This design was run with a modified .lib file in place of the original IHP SG13G2 PDK's. Gate delays, capacitances and power were changed (see the excerpt below), so these are not the results of the original IHP SG13G2. The PDK's .lef, .gds and wire RC files are unchanged.

--- src/rtl/mul_popcnt_core.sv ---
// Shift-add 24x24 multiplier followed by a population count of the 48-bit product.
// Define MULPOP_FAST_COUNT_EN to count 4 product bits per cycle instead of 1.
module mul_popcnt_core #(
  parameter int OP_W  = 24,
  parameter int RES_W = 32
) (
  input  logic             clk,
  input  logic             n_reset,
  input  logic             start,
  input  logic             clear,
  input  logic [OP_W-1:0]  a1,
  input  logic [OP_W-1:0]  a2,
  output logic             busy,
  output logic             done,
  output logic [RES_W-1:0] w,
  output logic [OP_W-1:0]  l,
  output logic [1:0]       status
);
  localparam int PW = 2 * OP_W;
`ifdef MULPOP_FAST_COUNT_EN
  localparam int STEP = 4;
`else
  localparam int STEP = 1;
`endif
  localparam int CITER = PW / STEP;
  localparam int IW    = $clog2(PW);
  localparam int CW    = $clog2(PW + 1);

  typedef enum logic [1:0] {IDLE, MULT, COUNT, DONE} state_t;

  state_t          state;
  logic [PW-1:0]   mcand, acc, sh;
  logic [OP_W-1:0] mplier;
  logic [IW-1:0]   idx;
  logic [CW-1:0]   ones;
  logic [PW-1:0]   acc_nxt;
  logic [CW-1:0]   ones_nxt;

  always_comb begin
    acc_nxt  = acc + (mplier[0] ? mcand : '0);
    ones_nxt = ones;
    for (int i = 0; i < STEP; i++) ones_nxt = ones_nxt + CW'(sh[i]);
  end

  always_ff @(posedge clk or negedge n_reset) begin
    if (!n_reset) begin
      state  <= IDLE;
      mcand  <= '0;
      mplier <= '0;
      acc    <= '0;
      sh     <= '0;
      idx    <= '0;
      ones   <= '0;
      busy   <= 1'b0;
      done   <= 1'b0;
      w      <= '0;
      l      <= '0;
      status <= 2'b11;
    end else if (clear) begin
      state  <= IDLE;
      busy   <= 1'b0;
      done   <= 1'b0;
      w      <= '0;
      l      <= '0;
      status <= 2'b11;
    end else begin
      case (state)
        IDLE: if (start) begin
          mcand  <= {{OP_W{1'b0}}, a1};
          mplier <= a2;
          acc    <= '0;
          ones   <= '0;
          idx    <= '0;
          w      <= '0;
          l      <= '0;
          busy   <= 1'b1;
          status <= 2'b00;
          state  <= MULT;
        end
        MULT: begin
          acc    <= acc_nxt;
          mcand  <= mcand << 1;
          mplier <= mplier >> 1;
          idx    <= idx + IW'(1);
          if (idx == IW'(OP_W - 1)) begin
            // final partial product lands this edge, so seed the counter from acc_nxt
            sh    <= acc_nxt;
            idx   <= '0;
            state <= COUNT;
          end
        end
        COUNT: begin
          ones <= ones_nxt;
          sh   <= sh >> STEP;
          idx  <= idx + IW'(1);
          if (idx == IW'(CITER - 1)) begin
            w      <= acc[RES_W-1:0];
            l      <= {{(OP_W - CW){1'b0}}, ones_nxt};
            status <= (|acc[PW-1:RES_W]) ? 2'b10 : 2'b01;
            done   <= 1'b1;
            state  <= DONE;
          end
        end
        DONE: begin
          done  <= 1'b0;
          busy  <= 1'b0;
          state <= IDLE;
        end
        default: state <= IDLE;
      endcase
    end
  end
endmodule
--- config.mk ---
export PLATFORM = ihp-sg13g2
export DESIGN_NAME = mul_popcnt_core
export DESIGN_NICKNAME = d
export VERILOG_FILES = /design/src/rtl/mul_popcnt_core.sv
export SDC_FILE = /design/constraint.sdc
export NUM_CORES = 1
export LEC_CHECK = 0
export BUFFER_PORTS_ARGS = -buffer_cell sg13g2_buf_4
export CORE_ASPECT_RATIO = 1.25
export CORE_MARGIN = 20
export CORE_UTILIZATION = 56
export CTS_CLUSTER_SIZE = 6
export DETAILED_ROUTE_END_ITERATION = 7
export GPL_TIMING_DRIVEN = 0
export LIB_FILES = /design/modified/sg13g2_stdcell_typ_1p20V_25C.lib
export PLACE_DENSITY = 0.79
export SLEW_MARGIN = 20
export SYNTH_ARGS = -nofsm -noshare
export SYNTH_HDL_FRONTEND = slang
export SYNTH_SLANG_ARGS = --single-unit
--- constraint.sdc ---
create_clock -name clk -period 1.7 [get_ports clk]
set_clock_uncertainty 0.15 [all_clocks]
set_input_delay 0.255 -clock clk [delete_from_list [all_inputs] [get_ports clk]]
set_output_delay 0.255 -clock clk [all_outputs]
set_load 0.05 [all_outputs]
--- ihp-sg13g2_excerpts/config.mk ---
# Some lines of ihp-sg13g2/config.mk
# The design's config.mk overrides what is set with ?=.
export DONT_USE_CELLS += \
sg13g2_lgcp_1 \
sg13g2_sighold \
sg13g2_slgcp_1 \
sg13g2_dfrbp_2
export IO_PLACER_V ?= Metal2
export IO_PLACER_H ?= Metal3
export MIN_ROUTING_LAYER    ?= Metal2
export MAX_ROUTING_LAYER    ?= Metal5
--- ihp-sg13g2_excerpts/tech.lef ---
# Some lines of ihp-sg13g2/lef/sg13g2_tech.lef
LAYER Metal2
  TYPE ROUTING ;
  DIRECTION VERTICAL ;
  PITCH 0.48 ;
  WIDTH 0.20 ;
END Metal2
LAYER Metal3
  TYPE ROUTING ;
  DIRECTION HORIZONTAL ;
  PITCH 0.42 ;
  WIDTH 0.20 ;
END Metal3
LAYER Metal4
  TYPE ROUTING ;
  DIRECTION VERTICAL ;
  PITCH 0.48 ;
  WIDTH 0.20 ;
END Metal4
LAYER Metal5
  TYPE ROUTING ;
  DIRECTION HORIZONTAL ;
  PITCH 0.42 ;
  WIDTH 0.20 ;
END Metal5
# Some lines of ihp-sg13g2/lef/sg13g2_stdcell.lef
SITE CoreSite
  CLASS CORE ;
  SIZE 0.48 BY 3.78 ;
END CoreSite
--- ihp-sg13g2_excerpts/setRC.tcl ---
# Some lines of ihp-sg13g2/setRC.tcl
# kohm/um and pF/um, for estimates until the routed wires are extracted.
set_layer_rc -layer Metal2 -resistance 2.53519E-03 -capacitance 1.69121E-04
set_layer_rc -layer Metal3 -resistance 1.54329E-03 -capacitance 1.82832E-04
set_layer_rc -layer Metal4 -resistance 6.31424E-04 -capacitance 1.66454E-04
set_layer_rc -layer Metal5 -resistance 6.84051E-04 -capacitance 8.57431E-05
set_wire_rc -signal -resistance 2.07259E-03 -capacitance 1.73072E-04
set_wire_rc -clock -resistance 2.48603E-03 -capacitance 1.44812E-04
--- ihp-sg13g2_excerpts/modified/cells.lib ---
/* Modified .lib (not the original IHP SG13G2 values) */
/* An excerpt, not the whole library; the values are the modified ones that the flow read. It holds,
   for a selection of cell families, the type with the most total area after synthesis. It also
   covers part of the worst setup path after layout. Some of that path's arcs have their delay
   table, with only the index points near the path's slews and loads. Where several tables fit an
   arc's edges, the slowest sets its delay; tables that set no delay on this path are left out.
   Further tables are examples, with their first few index points only. Other cells, attributes and
   tables are omitted. */
/* /design/modified/sg13g2_stdcell_typ_1p20V_25C.lib (modified) */
library (sg13g2_stdcell_typ_1p20V_25C) {
  delay_model : table_lookup;
  capacitive_load_unit (1,pf);
  leakage_power_unit : "1pW";
  time_unit : "1ns";
  voltage_unit : "1V";
  input_threshold_pct_fall : 50;
  input_threshold_pct_rise : 50;
  nom_voltage : 1.2;
  output_threshold_pct_fall : 50;
  output_threshold_pct_rise : 50;
  slew_lower_threshold_pct_fall : 20;
  slew_lower_threshold_pct_rise : 20;
  slew_upper_threshold_pct_fall : 80;
  slew_upper_threshold_pct_rise : 80;
  power_lut_template (POWER_7x7ds1) {
    variable_1 : input_transition_time;
    variable_2 : total_output_net_capacitance;
  }
  lu_table_template (TIMING_DELAY_7x7ds1) {
    variable_1 : input_net_transition;
    variable_2 : total_output_net_capacitance;
  }
  power_lut_template (passive_POWER_7x1ds1) {
    variable_1 : input_transition_time;
  }
  cell (sg13g2_a21oi_1) {
    area : 9.072;
    cell_leakage_power : 238.112;
    pin (Y) {
      direction : "output";
      function : "!((A1*A2)+B1)";
    }
    pin (A1) {
      direction : "input";
      capacitance : 0.00412907;
    }
    pin (A2) {
      direction : "input";
      capacitance : 0.0041778;
    }
    pin (B1) {
      direction : "input";
      capacitance : 0.00394326;
    }
  }
  cell (sg13g2_a221oi_1) {
    area : 14.5152;
    pin (Y) {
      direction : "output";
      function : "!((A1*A2)+(B1*B2)+C1)";
      timing () {
        related_pin : "B1";
        timing_sense : negative_unate;
        timing_type : combinational;
        when : "(A1 * !A2 * B2 * !C1)";
        cell_fall (TIMING_DELAY_7x7ds1) {
          index_1 ("0.0186, 0.0966");
          index_2 ("0.001, 0.0234");
          values ( \
            "0.0333601, 0.102596", \
            "0.0563817, 0.133493" \
          );
        }
      }
    }
    pin (A1) {
      direction : "input";
      capacitance : 0.00406417;
    }
    pin (A2) {
      direction : "input";
      capacitance : 0.00411338;
    }
    pin (B1) {
      direction : "input";
      capacitance : 0.00400661;
    }
    pin (B2) {
      direction : "input";
      capacitance : 0.00413821;
    }
    pin (C1) {
      direction : "input";
      capacitance : 0.00391258;
    }
  }
  cell (sg13g2_and2_1) {
    area : 9.072;
    cell_leakage_power : 187.15;
    pin (X) {
      direction : "output";
      function : "(A*B)";
      timing () {
        related_pin : "A";
        timing_sense : positive_unate;
        timing_type : combinational;
        cell_rise (TIMING_DELAY_7x7ds1) {
          index_1 ("0.0186, 0.0966");
          index_2 ("0.001, 0.0234");
          values ( \
            "0.0371266, 0.0756459", \
            "0.0551528, 0.0942172" \
          );
        }
      }
    }
    pin (A) {
      direction : "input";
      capacitance : 0.00355958;
    }
    pin (B) {
      direction : "input";
      capacitance : 0.00355057;
    }
  }
  cell (sg13g2_buf_1) {
    area : 7.2576;
    cell_leakage_power : 206.293;
    pin (X) {
      direction : "output";
      function : "A";
    }
    pin (A) {
      direction : "input";
      capacitance : 0.00221812;
    }
  }
  cell (sg13g2_buf_16) {
    area : 45.36;
    pin (X) {
      direction : "output";
      function : "A";
      timing () {
        related_pin : "A";
        timing_sense : positive_unate;
        timing_type : combinational;
        cell_rise (TIMING_DELAY_7x7ds1) {
          index_1 ("0.0186, 0.0966, 0.174");
          index_2 ("0.001, 0.3744, 0.624");
          values ( \
            "0.0419772, 0.0974565, 0.130502", \
            "0.0702075, 0.126582, 0.159558", \
            "0.0885195, 0.146406, 0.179236" \
          );
        }
      }
    }
    pin (A) {
      direction : "input";
      capacitance : 0.0167089;
    }
  }
  cell (sg13g2_dfrbpq_1) {
    area : 48.9888;
    cell_leakage_power : 1102.71;
    pin (Q) {
      direction : "output";
      function : "IQ";
    }
    pin (CLK) {
      direction : "input";
      capacitance : 0.00274198;
      internal_power () {
        rise_power (passive_POWER_7x1ds1) {
          index_1 ("0.0186, 0.0966");
          values ( \
            "0.0123724, 0.0119398" \
          );
        }
      }
    }
    pin (D) {
      direction : "input";
      capacitance : 0.00140542;
    }
    pin (RESET_B) {
      direction : "input";
      capacitance : 0.00503579;
    }
    ff (IQ,IQN) {
      clear : "RESET_B'";
      clocked_on : "CLK";
      next_state : "D";
    }
  }
  cell (sg13g2_dfrbpq_2) {
    area : 50.8032;
    pin (Q) {
      direction : "output";
      function : "IQ";
      timing () {
        related_pin : "CLK";
        timing_sense : non_unate;
        timing_type : rising_edge;
        cell_rise (TIMING_DELAY_7x7ds1) {
          index_1 ("0.0186, 0.0966");
          index_2 ("0.001, 0.0468");
          values ( \
            "0.0971378, 0.138762", \
            "0.118916, 0.160535" \
          );
        }
      }
    }
    pin (CLK) {
      direction : "input";
      capacitance : 0.00275127;
    }
    pin (D) {
      direction : "input";
      capacitance : 0.00140905;
    }
    pin (RESET_B) {
      direction : "input";
      capacitance : 0.00507941;
    }
    ff (IQ,IQN) {
      clear : "RESET_B'";
      clocked_on : "CLK";
      next_state : "D";
    }
  }
  cell (sg13g2_inv_1) {
    area : 5.4432;
    cell_leakage_power : 89.4645;
    pin (Y) {
      direction : "output";
      function : "!(A)";
      timing () {
        related_pin : "A";
        timing_sense : negative_unate;
        timing_type : combinational;
        cell_rise (TIMING_DELAY_7x7ds1) {
          index_1 ("0.0186, 0.0966");
          index_2 ("0.001, 0.0234, 0.039");
          values ( \
            "0.0199478, 0.08235, 0.124293", \
            "0.0386384, 0.123558, 0.167172" \
          );
        }
      }
    }
    pin (A) {
      direction : "input";
      capacitance : 0.00329757;
    }
  }
  cell (sg13g2_mux2_1) {
    area : 18.144;
    cell_leakage_power : 431.093;
    pin (X) {
      direction : "output";
      function : "(!S*A0)+(S*A1)";
      timing () {
        related_pin : "A1";
        timing_sense : positive_unate;
        timing_type : combinational;
        cell_rise (TIMING_DELAY_7x7ds1) {
          index_1 ("0.0966, 0.174, 0.3294");
          index_2 ("0.001, 0.0234");
          values ( \
            "0.0812288, 0.138108", \
            "0.0979952, 0.156794", \
            "0.121712, 0.184634" \
          );
        }
      }
    }
    pin (A0) {
      direction : "input";
      capacitance : 0.00392058;
    }
    pin (A1) {
      direction : "input";
      capacitance : 0.0040673;
    }
    pin (S) {
      direction : "input";
      capacitance : 0.00712094;
    }
  }
  cell (sg13g2_nand2_1) {
    area : 7.2576;
    cell_leakage_power : 166.553;
    pin (Y) {
      direction : "output";
      function : "!(A*B)";
      internal_power () {
        related_pin : "B";
        rise_power (POWER_7x7ds1) {
          index_1 ("0.0186, 0.0966, 0.174");
          index_2 ("0.001, 0.0234, 0.039");
          values ( \
            "0.00172634, 0.00185691, 0.00183506", \
            "0.00159133, 0.00173643, 0.00174103", \
            "0.00169429, 0.00168186, 0.0017147" \
          );
        }
      }
    }
    pin (A) {
      direction : "input";
      capacitance : 0.00352083;
    }
    pin (B) {
      direction : "input";
      capacitance : 0.00363331;
    }
  }
  cell (sg13g2_nand3_1) {
    area : 9.072;
    pin (Y) {
      direction : "output";
      function : "!(A*B*C)";
      timing () {
        related_pin : "B";
        timing_sense : negative_unate;
        timing_type : combinational;
        cell_rise (TIMING_DELAY_7x7ds1) {
          index_1 ("0.0186, 0.0966");
          index_2 ("0.001, 0.0234, 0.039");
          values ( \
            "0.0186084, 0.05865, 0.0859459", \
            "0.0359396, 0.0859465, 0.11398" \
          );
        }
      }
    }
    pin (A) {
      direction : "input";
      capacitance : 0.00351332;
    }
    pin (B) {
      direction : "input";
      capacitance : 0.00367158;
    }
    pin (C) {
      direction : "input";
      capacitance : 0.00363459;
    }
  }
  cell (sg13g2_nor2_1) {
    area : 7.2576;
    cell_leakage_power : 165.018;
    pin (Y) {
      direction : "output";
      function : "!(A+B)";
      timing () {
        related_pin : "A";
        timing_sense : negative_unate;
        timing_type : combinational;
        cell_rise (TIMING_DELAY_7x7ds1) {
          index_1 ("0.0186, 0.0966");
          index_2 ("0.001, 0.0234, 0.039");
          values ( \
            "0.0264272, 0.108938, 0.165498", \
            "0.0413347, 0.128545, 0.185296" \
          );
        }
      }
    }
    pin (A) {
      direction : "input";
      capacitance : 0.00407451;
    }
    pin (B) {
      direction : "input";
      capacitance : 0.00391154;
    }
  }
  cell (sg13g2_o21ai_1) {
    area : 9.072;
    cell_leakage_power : 315.334;
    pin (Y) {
      direction : "output";
      function : "!((A1+A2)*B1)";
      timing () {
        related_pin : "A2";
        timing_sense : negative_unate;
        timing_type : combinational;
        cell_rise (TIMING_DELAY_7x7ds1) {
          index_1 ("0.0186, 0.0966");
          index_2 ("0.001, 0.0234, 0.039");
          values ( \
            "0.0567293, 0.209873, 0.314024", \
            "0.0852605, 0.244432, 0.348925" \
          );
        }
      }
      internal_power () {
        related_pin : "B1";
        rise_power (POWER_7x7ds1) {
          index_1 ("0.0186, 0.0966, 0.174");
          index_2 ("0.001, 0.0234, 0.039");
          values ( \
            "0.00146722, 0.00191215, 0.00190555", \
            "0.00133435, 0.00170767, 0.00174143", \
            "0.00146281, 0.00158234, 0.00170048" \
          );
        }
      }
    }
    pin (A1) {
      direction : "input";
      capacitance : 0.00482132;
    }
    pin (A2) {
      direction : "input";
      capacitance : 0.00477706;
    }
    pin (B1) {
      direction : "input";
      capacitance : 0.00458977;
    }
  }
  cell (sg13g2_or2_1) {
    area : 9.072;
    cell_leakage_power : 235.535;
    pin (X) {
      direction : "output";
      function : "(A+B)";
    }
    pin (A) {
      direction : "input";
      capacitance : 0.00246875;
    }
    pin (B) {
      direction : "input";
      capacitance : 0.00229712;
    }
  }
  cell (sg13g2_or3_1) {
    area : 12.7008;
    pin (X) {
      direction : "output";
      function : "(A+B+C)";
      timing () {
        related_pin : "A";
        timing_sense : positive_unate;
        timing_type : combinational;
        cell_fall (TIMING_DELAY_7x7ds1) {
          index_1 ("0.0186, 0.0966, 0.174");
          index_2 ("0.0234, 0.039, 0.0648");
          values ( \
            "0.130983, 0.154843, 0.19222", \
            "0.148095, 0.17218, 0.209401", \
            "0.160719, 0.184828, 0.222218" \
          );
        }
      }
    }
    pin (A) {
      direction : "input";
      capacitance : 0.00259423;
    }
    pin (B) {
      direction : "input";
      capacitance : 0.00252763;
    }
    pin (C) {
      direction : "input";
      capacitance : 0.00240308;
    }
  }
  cell (sg13g2_tielo) {
    area : 7.2576;
    cell_leakage_power : 125.53;
    pin (L_LO) {
      direction : "output";
      function : "0";
    }
  }
  cell (sg13g2_xnor2_1) {
    area : 14.5152;
    cell_leakage_power : 409.011;
    pin (Y) {
      direction : "output";
      function : "!(A^B)";
      timing () {
        related_pin : "B";
        timing_sense : positive_unate;
        timing_type : combinational;
        when : "A";
        cell_fall (TIMING_DELAY_7x7ds1) {
          index_1 ("0.0186, 0.0966");
          index_2 ("0.001, 0.0234, 0.039");
          values ( \
            "0.0539549, 0.122393, 0.170109", \
            "0.0779685, 0.148216, 0.196097" \
          );
        }
      }
    }
    pin (A) {
      direction : "input";
      capacitance : 0.00798294;
    }
    pin (B) {
      direction : "input";
      capacitance : 0.0072254;
    }
  }
}
Results with the modified .lib:
Yosys cells after proc, flatten, opt, wreduce, memory -nomap -nowiden
Cells that the tools add are included.
- bits in registers: 242
- input port bits: 52
- logic and storage cells: 80
- output and inout port bits: 60
- reduce and logical (&&, ||, !) cells: 17
- eq/ne operators: 10
- $add $sub $neg: 3
- muxes and demuxes: 37
- bitwise logic cells: 1
- operators by type and width (cell ; number):
    48-bit one-hot mux with 2 select lines ; 3
    48-bit two-way mux ; 4
    24-bit two-way mux ; 4
    32-bit two-way mux ; 3
    24-bit one-hot mux with 2 select lines ; 2
    32-bit one-hot mux with 2 select lines ; 1
    48-bit adder ; 1
    6-bit one-hot mux with 3 select lines ; 1
    3-bit AND reduction ; 6
    2-bit two-way mux ; 8
    16-bit OR reduction ; 1
    6-bit two-way mux ; 2
    6-bit one-hot mux with 2 select lines ; 1
    3-bit nonzero test ; 4
    3-bit != test (second input constant) ; 3
    2-bit one-hot mux with 4 select lines ; 1
    6-bit by 1-bit adder with 6-bit output ; 1
    6-bit by 1-bit adder with 6-bit output (second input constant) ; 1
    6-bit by 5-bit equality test with 1-bit output (second input constant) ; 1
    6-bit equality test (second input constant) ; 1
    2-bit nonzero test ; 3
    2-bit equality test (second input constant) ; 2
    1-bit two-way mux ; 4
    2-bit != test (second input constant) ; 2
    other kinds (6) ; 8

Logic depth before layout (Yosys ltp)
- word-level depth: 5
- depth in mapped cells: 19
- depth with buffers taken out: 13

Worst setup path after synthesis
No wires, ideal clock.
- kind: register -> register
- start point: register mcand[0]
- end point: register sh[22]
- path slack: -37 ps
- required time: 1481 ps
- path buffers: 4
- setup time: 69 ps
- clock period less this slack: 1737 ps
- arrival: 1518 ps
- stages on the path, launching flop included: 18
- path through: dfrbpq_1 > buf_8 > a21o_2 > a221oi_1 > or4_1 > buf_2 > a221oi_1 > o21ai_1 > buf_4 > a21o_2 > a21oi_1 > a221oi_1 > buf_2 > mux2_1 > a22oi_1 > xnor2_1 > o21ai_1 > mux2_1
- word-level cells in the longest chain between the ends: 4
- ends and longest elaborated chain (item ; RTL line ; source):
    start, declared ; 32 ; logic [PW-1:0] mcand, acc, sh;
    start signal, assigned ; 69 ; mcand <= {{OP_W{1'b0}}, a1};
    start signal, assigned ; 82 ; mcand <= mcand << 1;
    48-bit two-way mux ; 40 ; acc_nxt = acc + (mplier[0] ? mcand : '0);
    48-bit adder ; 40 ;
    48-bit two-way mux ; 85 ; if (idx == IW'(OP_W - 1)) begin
    48-bit one-hot mux with 2 select lines ; 67 ; case (state)
    end signal, assigned ; 87 ; sh <= acc_nxt;
    end signal, assigned ; 94 ; sh <= sh >> STEP;
    end, declared ; 32 ;
Every way passes these cells. The select of a mux whose other input is x is not followed.
A chain may end at the register's enable or synchronous reset.

Worst setup path in the final report
- start point: register mplier[0]
- end point: register sh[42]
- word-level cells in the longest chain between the ends: 4
- ends and longest elaborated chain (item ; RTL line ; source):
    start, declared ; 33 ; logic [OP_W-1:0] mplier;
    start signal, assigned ; 83 ; mplier <= mplier >> 1;
    48-bit two-way mux ; 40 ;
    48-bit adder ; 40 ;
    48-bit two-way mux ; 85 ;
    48-bit one-hot mux with 2 select lines ; 67 ;
Every way passes these cells. The select of a mux whose other input is x is not followed.

The excerpt's cells in the synthesized netlist
- cells by type (cell type ; number ; area (sq um)):
    dfrbpq_1 ; 224 ; 10973.5
    o21ai_1 ; 343 ; 3111.7
    nand2_1 ; 341 ; 2474.8
    a21oi_1 ; 161 ; 1460.6
    buf_1 ; 190 ; 1378.9
    xnor2_1 ; 65 ; 943.5
    nor2_1 ; 121 ; 878.2
    and2_1 ; 87 ; 789.3
    nand3_1 ; 57 ; 517.1
    a221oi_1 ; 28 ; 406.4
    inv_1 ; 68 ; 370.1
    mux2_1 ; 15 ; 272.2
    or2_1 ; 13 ; 117.9
    buf_16 ; 2 ; 90.7
    or3_1 ; 4 ; 50.8
    tielo ; 1 ; 7.3
    other types (22) ; 405 ; 4787.9
    all cells ; 2125 ; 28630.9

Worst setup path after layout, arc by arc
Loads are pin plus wire capacitance. Wire resistance can move a delay away from a plain table lookup.
- kind: register -> register
- launch clock arrival: 0.2197 ns
- arc by arc (cell type ; pins ; edge in and out ; wire delay to the input (ns) ; slew at the input (ns) ; load capacitance (pF) ; arc delay (ns) ; output arrival (ns)):
    dfrbpq_2 ; CLK -> Q ; rise -> rise ; 0.0000 ; 0.0167 ; 0.0303 ; 0.1228 ; 0.3426
    buf_16 ; A -> X ; rise -> rise ; 0.0006 ; 0.0421 ; 0.0827 ; 0.0612 ; 0.4044
    buf_16 ; A -> X ; rise -> rise ; 0.0044 ; 0.0267 ; 0.0320 ; 0.0493 ; 0.4581
    buf_16 ; A -> X ; rise -> rise ; 0.0011 ; 0.0166 ; 0.0527 ; 0.0482 ; 0.5074
    buf_2 ; A -> X ; rise -> rise ; 0.0008 ; 0.0196 ; 0.0334 ; 0.0794 ; 0.5876
    a21oi_1 ; A2 -> Y ; rise -> fall ; 0.0006 ; 0.0578 ; 0.0105 ; 0.0732 ; 0.6614
    or3_1 ; A -> X ; fall -> fall ; 0.0002 ; 0.0718 ; 0.0241 ; 0.1436 ; 0.8052
    o21ai_1 ; A1 -> Y ; fall -> rise ; 0.0001 ; 0.0597 ; 0.0163 ; 0.1843 ; 0.9896
    a221oi_1 ; B2 -> Y ; rise -> fall ; 0.0004 ; 0.1838 ; 0.0065 ; 0.0953 ; 1.0852
    buf_2 ; A -> X ; fall -> fall ; 0.0001 ; 0.0668 ; 0.0178 ; 0.0796 ; 1.1649
    or4_1 ; B -> X ; fall -> fall ; 0.0004 ; 0.0302 ; 0.0202 ; 0.1630 ; 1.3283
    nand3_1 ; B -> Y ; fall -> rise ; 0.0008 ; 0.0637 ; 0.0094 ; 0.0458 ; 1.3749
    buf_8 ; A -> X ; rise -> rise ; 0.0001 ; 0.0379 ; 0.0462 ; 0.0618 ; 1.4368
    a221oi_1 ; B1 -> Y ; rise -> fall ; 0.0012 ; 0.0268 ; 0.0067 ; 0.0536 ; 1.4916
    buf_2 ; A -> X ; fall -> fall ; 0.0001 ; 0.0686 ; 0.0258 ; 0.0881 ; 1.5798
    o21ai_1 ; A2 -> Y ; fall -> rise ; 0.0008 ; 0.0392 ; 0.0064 ; 0.1019 ; 1.6825
    a22oi_1 ; A2 -> Y ; rise -> fall ; 0.0001 ; 0.0965 ; 0.0038 ; 0.0666 ; 1.7492
    buf_2 ; A -> X ; fall -> fall ; 0.0000 ; 0.0404 ; 0.0203 ; 0.0728 ; 1.8220
    xnor2_1 ; B -> Y ; fall -> fall ; 0.0003 ; 0.0325 ; 0.0051 ; 0.0708 ; 1.8931
    o21ai_1 ; A2 -> Y ; fall -> rise ; 0.0000 ; 0.0466 ; 0.0127 ; 0.1477 ; 2.0408
    mux2_1 ; A1 -> X ; rise -> rise ; 0.0003 ; 0.1597 ; 0.0052 ; 0.1059 ; 2.1470
- arrival: 2.1471 ns
- required time: 1.7055 ns
- path slack: -0.4416 ns

Results with the modified .lib:
==> impl_metrics.env <==
export IMPL_status="complete, but fails checks"
export IMPL_failed_checks="negative setup slack"
export IMPL_cts_htree_levels=3
export IMPL_peakVddDrop_v=0.01078
export IMPL_fill_cells=2111
export IMPL_num_rows=66
export IMPL_gp_congestion=0.5109
export IMPL_start_util=0.5679
export IMPL_rsz0062_at_grt="yes"
export IMPL_cp_slowest_stage_delay_ns=0.18
export IMPL_synth_area_mm2=0.02863
export IMPL_timing_max_cap_violations=0
export IMPL_netlist_area_leader_share=0.3833
export IMPL_synth_common_cells="o21ai_1, nand2_1, dfrbpq_1, buf_1, a21oi_1"
export IMPL_wl_per_cell_um=34.46
export IMPL_yosys_cell_count_top_type="o21ai_1"
export IMPL_num_vias=19270
export IMPL_finalMaxSlewViolations=0
export IMPL_worst_pin_slew_ns=0.3345
export IMPL_grt_usage=0.1547
export IMPL_setup_ws_ns=-0.4416
export IMPL_hold_path_class="flop to flop"
export IMPL_fp_dieW_um=242.3
export IMPL_critPathSlowestCell="o21ai_1"
export IMPL_cts_root_buf="buf_8"
export IMPL_worstPathArrival_ns=2.15
export IMPL_grt_antenna_before_repair=0
export IMPL_hold_violations=0
export IMPL_drt_total_wl_um=93290
export IMPL_cp_cell_sequence="buf_16 > buf_16 > buf_16 > buf_2 > a21oi_1 > or3_1 > o21ai_1 > a221oi_1 > buf_2 > or4_1 > nand3_1 > buf_8 > a221oi_1 > buf_2 > o21ai_1 > a22oi_1 > buf_2 > xnor2_1 > o21ai_1 > mux2_1"
export IMPL_drt_metal2_wl_um=39130
export IMPL_final_area_mm2=0.03753
export IMPL_synth_ff_type="dfrbpq_1"
export IMPL_cts_buffers=47
export IMPL_yosysUniqueCellTypes=38
export IMPL_grt_pass1_wl_um=126100
export IMPL_syn2layout_area_growth_pct=31.06
export IMPL_criticalPathCategory="flop to flop"
export IMPL_fmax_mhz=466.9
export IMPL_nets=2758
export IMPL_yosysSeqAreaShare=0.3833
export IMPL_synth_warnings=1
export IMPL_maxSlewHeadroom=0.8666
export IMPL_dr_pass1_iters=5
export IMPL_antennaDiodeCount=0
export IMPL_clk_path_buf_depth=3
export IMPL_dieArea_mm2=0.07093
export IMPL_drive_gt1_frac=0.1714
export IMPL_die_h_um=292.8
export IMPL_cts_tree="built"
export IMPL_synth_seq_cells=224
export IMPL_grt_start_max_net_pins=11
export IMPL_synth_area_leaders="dfrbpq_1, o21ai_1, nand2_1"
export IMPL_pre_cts_slack_ns=-2.617
export IMPL_route_metal4_wl_um=18850
export IMPL_grt_overflow_total=0
export IMPL_cp_max_fo=5
export IMPL_finalCriticalPeriod_ns=2.142
export IMPL_io_pins=112
export IMPL_io_buffer_count=91
export IMPL_cts_sinks=224
export IMPL_power_leakage_uw=2.390
export IMPL_vias_per_cell=7.118
export IMPL_synth_top_area_cell="dfrbpq_1"
export IMPL_clkTransAtPathRegs_ns=0.02
export IMPL_power_per_cell_area_mw_per_mm2=501.2
export IMPL_setup_viol=79
export IMPL_hold_ws_ns=0.01651
export IMPL_clk_latency_ns=0.23
export IMPL_design_core_area_mm2=0.05041
export IMPL_fin_crit_sh=1.260
export IMPL_start_kind="flop"
export IMPL_ant_nets=0
export IMPL_cp_required_ns=1.71
export IMPL_placed_area_mm2=0.03158
export IMPL_drv_fanout=0
export IMPL_num_tap_cells=0
export IMPL_first_iter_violations=2179
export IMPL_drc_errors=0
export IMPL_metal3_length_um=34570
export IMPL_dp_hpwl_um=61170
export IMPL_synth_avg_cell_area_um2=13.47
export IMPL_cp_end_kind="flop"
export IMPL_grt_pass1_vias=16890
export IMPL_syn_inst=2125
export IMPL_crit_top_cell="buf_2"
==> stage by stage <==
step / util / power [uW] / instances / TNS, ns
2_1_floorplan: - / 11020 / 2142 / -0.03736
3_3_place_gp: 0.5966 / 11810 / 2233 / -21.89
4_1_cts: 0.7221 / 18020 / 2644 / -11.51
5_1_grt: 0.7443 / 19170 / 2707 / -27.51
3_5_place_dp: 0.6264 / 12100 / 2440 / -172.65
6_report: 0.7443 / 18810 / 2707 / -21.39
==> placed cells by master, fill, tap and decap left out, drive strengths merged, types with 65 or more instances in the layout <==
master  netlist  layout
xnor2        65      65
a21oi       165     165
dfrbpq      224     224
nor2        122     122
nand2       342     342
inv          70      71
buf         283     846
o21ai       343     343
and2         87      87
==> worst paths after layout <==
| check | to | start | cells past startpoint | slack (ns) |
|---|---|---|---|---|
| max | sh[42] | mplier[0] | 20 | -0.44 |
| min | status[0] | status[0] | 2 | 0.02 |
| max reg2reg | sh[42] | mplier[0] | 20 | -0.44 |
| min reg2reg | status[0] | status[0] | 2 | 0.02 |
| max in group asynchronous | l[0] | n_reset | 6 | 0.48 |
| min in group asynchronous | acc[19] | n_reset | 3 | 0.36 |
==> cell families after synthesis <==
logic type      Yosys count  synth area share
xor+xnor                105           0.05323
other cells               1         0.0002535
simple gates            795            0.2307
compound gates          632            0.2150
buf+inv                 353            0.1080
flops                   224            0.3833
mux                      15          0.009506
==> flip-flops by register name, summed over array words and instances, names as in the netlist <==
| register | cells |
|---|---|
| mplier | 24 |
| l | 6 |
| done | 1 |
| mcand | 48 |
| acc | 48 |
| sh | 48 |
| status | 2 |
| idx | 6 |
| state | 2 |
| ones | 6 |
| busy | 1 |
| w | 32 |
==> worst max-delay path, delay by kind of cell (launching register included) <==
family	cells	cell delay [ns]
AO/OA/AOI/OAI	7	0.72
buffers and inverters	8	0.54
AND/OR/NAND/NOR	3	0.35
flip-flops	1	0.12
multiplexers	1	0.11
XOR/XNOR	1	0.07
==> report_power, final <==
part / total, uW / internal, uW / switching, uW
logic: 4810 / 1950 / 2860
registers: 8770 / 8610 / 161
clock network: 5230 / 3390 / 1840
==> area by class of cell <==
| class | instances | area, um2 | share of cell area |
|---|---|---|---|
| inverters | 70 | 395.5 | 0.01054 |
| repair buffers | 524 | 6035 | 0.1608 |
| multi-input cells | 1547 | 14920 | 0.3975 |
| clock buffers | 49 | 2027 | 0.05401 |
| clock inverters | 1 | 10.89 | 0.0002901 |
| plain buffers | 274 | 3030 | 0.08075 |
| flip-flops and latches | 224 | 10980 | 0.2926 |
| tie cells | 18 | 130.6 | 0.003481 |
==> metal layers <==
metal / up-vias / share of wire / track usage
Metal3: 1960 / 0.37 / 0.2107
Metal2: 8744 / 0.42 / 0.3854
Metal4: 120 / 0.20 / 0.04670
Metal5: - / 0.0079 / 0
Metal1: 8444 / - / -
==> what timing repair did <==
| item | 4_1_cts | 5_1_grt |
|---|---|---|
| setup buffers | 162 | 79 |
| pin swaps | 109 | 92 |
| gates resized for setup | 209 | 112 |
| endpoints found under the hold margin | 0 | 1 |
| hold buffers | 0 | 1 |
| endpoints found under the setup margin | 95 | 111 |
(Power assumes the default switching activity.)
